### config.mk
export PLATFORM = asap7
export DESIGN_NAME = instruction_register
export DESIGN_NICKNAME = d
export VERILOG_FILES = /design/src/rtl/jtag_types_pkg.sv /design/src/rtl/instruction_register.sv
export SDC_FILE = /design/constraint.sdc
export NUM_CORES = 1
export LEC_CHECK = 0
export BUFFER_PORTS_ARGS = -buffer_cell BUFx4_ASAP7_75t_R
export CORE_AREA = 1.2 1.2 5.3 5.5
export CORNER = BC
export CTS_CLUSTER_SIZE = 12
export DETAILED_ROUTE_END_ITERATION = 10
export DIE_AREA = 0 0 6.5 6.7
export HOLD_SLACK_MARGIN = 6.0
export PLACE_DENSITY = 0.68
export SLEW_MARGIN = 20
export SYNTH_ARGS = -nofsm -noshare
export SYNTH_HDL_FRONTEND = slang
export SYNTH_SLANG_ARGS = --single-unit
### constraint.sdc
# times in ps, capacitances in fF
create_clock -name TCK -period 300 [get_ports TCK]
set_clock_uncertainty 20 [all_clocks]
set_input_delay 45 -clock TCK [delete_from_list [all_inputs] [get_ports TCK]]
set_output_delay 45 -clock TCK [all_outputs]
set_load 1 [all_outputs]
### src/rtl/jtag_types_pkg.sv
// Shared JTAG type definitions: opcode width and the instruction encodings
// recognised by the TAP instruction path.
package jtag_types_pkg;

   localparam int unsigned OPCODE_W = 4;

   typedef logic [OPCODE_W-1:0] opcode_t;

   localparam opcode_t EXTEST        = 4'h0;
   localparam opcode_t SAMPLE        = 4'h1;
   localparam opcode_t PRELOAD       = 4'h2;
   localparam opcode_t IDCODE        = 4'h3;
   localparam opcode_t CLAMP_HOLD    = 4'h4;
   localparam opcode_t CLAMP_RELEASE = 4'h5;
   localparam opcode_t AHB           = 4'h8;
   localparam opcode_t BYPASS        = 4'hF;

endpackage

### src/rtl/instruction_register.sv
// JTAG instruction register: capture/shift chain plus a legalised update
// register driving instruction_decoder. Optional odd-parity protection of the
// shifted instruction is enabled by defining IR_PARITY_EN.
module instruction_register
   import jtag_types_pkg::*;
#(
   parameter int unsigned IR_WIDTH = 4,
   parameter int unsigned STATUS_W = IR_WIDTH - 2
) (
   input  logic                TCK,
   input  logic                TRST,
   input  logic                tlr_reset,
   input  logic                capture_ir,
   input  logic                shift_ir,
   input  logic                update_ir,
   input  logic                tdi,
   input  logic [STATUS_W-1:0] status,
   output logic                ir_tdo,
   output logic [IR_WIDTH-1:0] parallel_out,
   output logic                update_pulse,
   output logic                parity_err
);

`ifdef IR_PARITY_EN
   localparam int unsigned CHAIN_W = IR_WIDTH + 1;
`else
   localparam int unsigned CHAIN_W = IR_WIDTH;
`endif

   localparam logic [IR_WIDTH-1:0] OP_IDCODE = IR_WIDTH'(IDCODE);
   localparam logic [IR_WIDTH-1:0] OP_BYPASS = IR_WIDTH'(BYPASS);

   logic [CHAIN_W-1:0]  shift_reg;
   logic [CHAIN_W-1:0]  capture_val;
   logic [IR_WIDTH-1:0] upd_reg;
   logic [IR_WIDTH-1:0] opc;
   logic [IR_WIDTH-1:0] upd_next;
   logic                opc_legal;
   logic                parity_ok;

   assign opc = shift_reg[IR_WIDTH-1:0];

   // Legal-set check against package encodings and the value an update commits
   always_comb begin
      opc_legal = (opc == IR_WIDTH'(BYPASS))        ||
                  (opc == IR_WIDTH'(SAMPLE))        ||
                  (opc == IR_WIDTH'(PRELOAD))       ||
                  (opc == IR_WIDTH'(EXTEST))        ||
                  (opc == IR_WIDTH'(IDCODE))        ||
                  (opc == IR_WIDTH'(AHB))           ||
                  (opc == IR_WIDTH'(CLAMP_HOLD))    ||
                  (opc == IR_WIDTH'(CLAMP_RELEASE));
`ifdef IR_PARITY_EN
      parity_ok   = ^shift_reg;
      capture_val = CHAIN_W'({1'b0, status, 2'b01});
`else
      parity_ok   = 1'b1;
      capture_val = CHAIN_W'({status, 2'b01});
`endif
      upd_next = (parity_ok && opc_legal) ? opc : OP_BYPASS;
   end

   // Chain, update register and strobes, in priority TRST > tlr > update > capture > shift
   always_ff @(posedge TCK) begin
      if (TRST) begin
         shift_reg    <= '0;
         upd_reg      <= OP_IDCODE;
         update_pulse <= 1'b0;
`ifdef IR_PARITY_EN
         parity_err   <= 1'b0;
`endif
      end else if (tlr_reset) begin
         upd_reg      <= OP_IDCODE;
         update_pulse <= 1'b0;
`ifdef IR_PARITY_EN
         parity_err   <= 1'b0;
`endif
      end else if (update_ir) begin
         upd_reg      <= upd_next;
         update_pulse <= 1'b1;
`ifdef IR_PARITY_EN
         parity_err   <= ~parity_ok;
`endif
      end else begin
         update_pulse <= 1'b0;
         if (capture_ir) begin
            shift_reg <= capture_val;
         end else if (shift_ir) begin
            shift_reg <= {tdi, shift_reg[CHAIN_W-1:1]};
         end
      end
   end

`ifndef IR_PARITY_EN
   assign parity_err = 1'b0;
`endif

   assign ir_tdo       = shift_reg[0];
   assign parallel_out = upd_reg;

endmodule

==> qor.txt <==
Routed WL -> 106 µm
final hold vios -> 0
Clock transition at path regs -> 13 ps
n_diodes -> 0
TritonCTS clock tree -> done
Peak VDD IR -> 0.00245 V
via density per instance -> 4.81
Initial Util -> 39.8%
top cells by area, synth -> DFFHQNx1, OA211x2, AO21x1
Final Wtd Congestion -> 0.452
grt ovf -> 0
post-CTS sizing -> 0
die extent in x -> 6.50 µm
Num Clock Sinks -> 9
Net Sw Power -> 0.0264 mW
Sequential Power Share -> 47.5%
status -> complete, no violations
Placeable Area -> 16.4 µm²
Top FF cell, synth -> DFFHQNx1
area of the multi-input gates -> 3.12 µm²
Arrival @ worst endpoint -> 102 ps
DRC violation total after the first TritonRoute iteration -> 4
synthesized area per cell -> 0.119 µm²
root buf cell -> BUFx2
fin nets -> 81
Pins Over Slew Limit -> 0
fillcell total -> 104
clock latency on the worst-skew pair -> 28 ps
worst hold start -> TRST
ANT nets after route -> 0
Worst Path Required -> 235 ps
flop-to-flop setup slack -> 156 ps
Num CTS Buffers -> 3
Internal -> 0.0786 mW
Max FO, Critical Path -> 4
post-synthesis sequential area ratio -> 40.2%
I/O pins -> 16
CP Launch Type -> flip-flop
share of cells above drive strength 1 -> 42.3%
worst-margin pin slew -> 39.3 ps
syn_nets -> 64
cell with the most instances after synthesis -> INVx1
buffers added on ports -> 14
WL M4 -> 16 µm
reg2reg end -> parallel_out[2]
vias in the first global route -> 502
Synth top area share -> 40.2%
FF/Latch Area -> 2.62 µm²
Max Fclk -> 6010 MHz
total iterations of the first detailed-routing run -> 2
Ys Warns -> 1
# rows -> 15
top cells by count, synth -> INVx1, DFFHQNx1, AO21x1
crit path capture type -> primary output
CTS H-tree lvls -> 1
Synth Instances -> 55
first-pass GRT wire length -> 180 µm
wl on M2 -> 35 µm
Worst R2R Path Depth -> 3
Pwr Density -> 11800 mW/mm²
Clk pwr share -> 31.7%
total die area -> 43.6 µm²
LEAKAGE -> 5.28 nW
Tmin final -> 167 ps
power after layout -> 0.105 mW
largest area contributor in the netlist -> DFFHQNx1
DR vias -> 486
largest net degree at the start of global routing -> 11
Post-CTS Setup Bufs -> 0
maximum clock path buffer count -> 2
async set-reset flop share out of synthesis -> 0%
Mapped Area -> 6.53 µm²
Hold Path Stages -> 2
M3 WL -> 47 µm
Setup TNS -> 0 ps
Die Y-Extent -> 6.70 µm
Synth Register Bits -> 9
Cell variety after synth -> 18
DRC violations left -> 0
Sw Ratio -> 25.1%
r2r startpoint -> opc[1]
RSZ-0062 raised after global routing -> false
Max-Cap Viols -> 0
hold_buf cts -> 0
wire length per cell -> 1.05 µm
# setup viols final -> 0
gr usage total -> 3.40%
period utilization -> 55.5%
area delta synth->final -> 36.4%
Final HPWL DP -> 92.8 µm
Rel. slew slack -> 87.7%
Hold Path Class -> in -> reg
Worst Path Class, Setup -> reg -> out
WHS Endpoint -> opc[0]
Comb power frac -> 20.8%
## critical path, stage by stage, from the launching register on
cell	delay, ps
DFFHQNx1	46
INVx1	8
BUFx4	19
## cell families after synthesis
group                  count (synthesis)  share of synthesized area [%]
AO/OA/AOI/OAI                         17                           28.1
AND/OR/NAND/NOR                       14                           19.6
buffers and inverters                 14                           11.4
flip-flops                             9                           40.2
other                                  1                          0.670
## power groups by stage
stage	sequential (mW)	clock (mW)	combinational (mW)
2_1_floorplan	0.0511	0	0.0148
6_report	0.0499	0.0333	0.0218
3_5_place_dp	0.0513	0	0.0219
3_3_place_gp	0.0513	0	0.0218
5_1_grt	0.0500	0.0358	0.0229
4_1_cts	0.0499	0.0336	0.0219
## metrics by stage
step | util (%) | setup WS [ps] | hold slack (ps) | cells | instance area [µm²]
2_1_floorplan | - | 149 | 20.3 | 55 | 6.53
3_3_place_gp | 52.5 | 136 | 26.9 | 97 | 8.62
3_5_place_dp | 52.5 | 134 | 24.7 | 97 | 8.62
4_1_cts | 54.3 | 133 | 7.16 | 101 | 8.91
5_1_grt | 54.3 | 130 | 6.09 | 101 | 8.91
6_report | 54.3 | 133 | 7.54 | 101 | 8.91
## flip-flops by register name (all words and copies together), names as in the netlist
signal / flops
parallel_out: 4
opc: 4
update_pulse: 1
## metal layers
layer  track usage (%)  share of wire (%)  up-vias
M1                   -                  -      212
M2                5.04                 33      237
M3                6.55                 44       29
M4                2.13                 15        8
M5                3.29                7.5        0
M6                   0                  0        0
M7                   0                  0        -
## worst max path at each step
stage / slack, ps / cells after the start / to / start
finish: 133 / 2 / ir_tdo / opc[0]
global route: 130 / 2 / ir_tdo / opc[0]
CTS: 133 / 2 / ir_tdo / opc[0]
detailed placement: 134 / 4 / opc[3] / update_ir
global placement: 136 / 4 / opc[3] / update_ir
floorplan: 149 / 4 / parallel_out[2] / update_ir
## placed cells by master (no fill, tap or decap), types with 3 or more instances in the layout
| cell type | count |
|---|---|
| BUFx4 | 14 |
| INVx1 | 12 |
| DFFHQNx1 | 9 |
| AO21x1 | 6 |
| OA211x2 | 5 |
| BUFx2 | 4 |
| NOR2x1 | 3 |
| AND2x2 | 3 |
| AND3x1 | 3 |
## final cells by class
cell class	instances	area share [%]
clock buffer	4	3.27
tie	1	0.491
tap	30	9.82
sequential	9	29.5
timing repair buffer	14	16.0
inverter	12	5.89
multi-input combinational	31	35.0
Note: power is estimated with default switching activity, not from simulation.
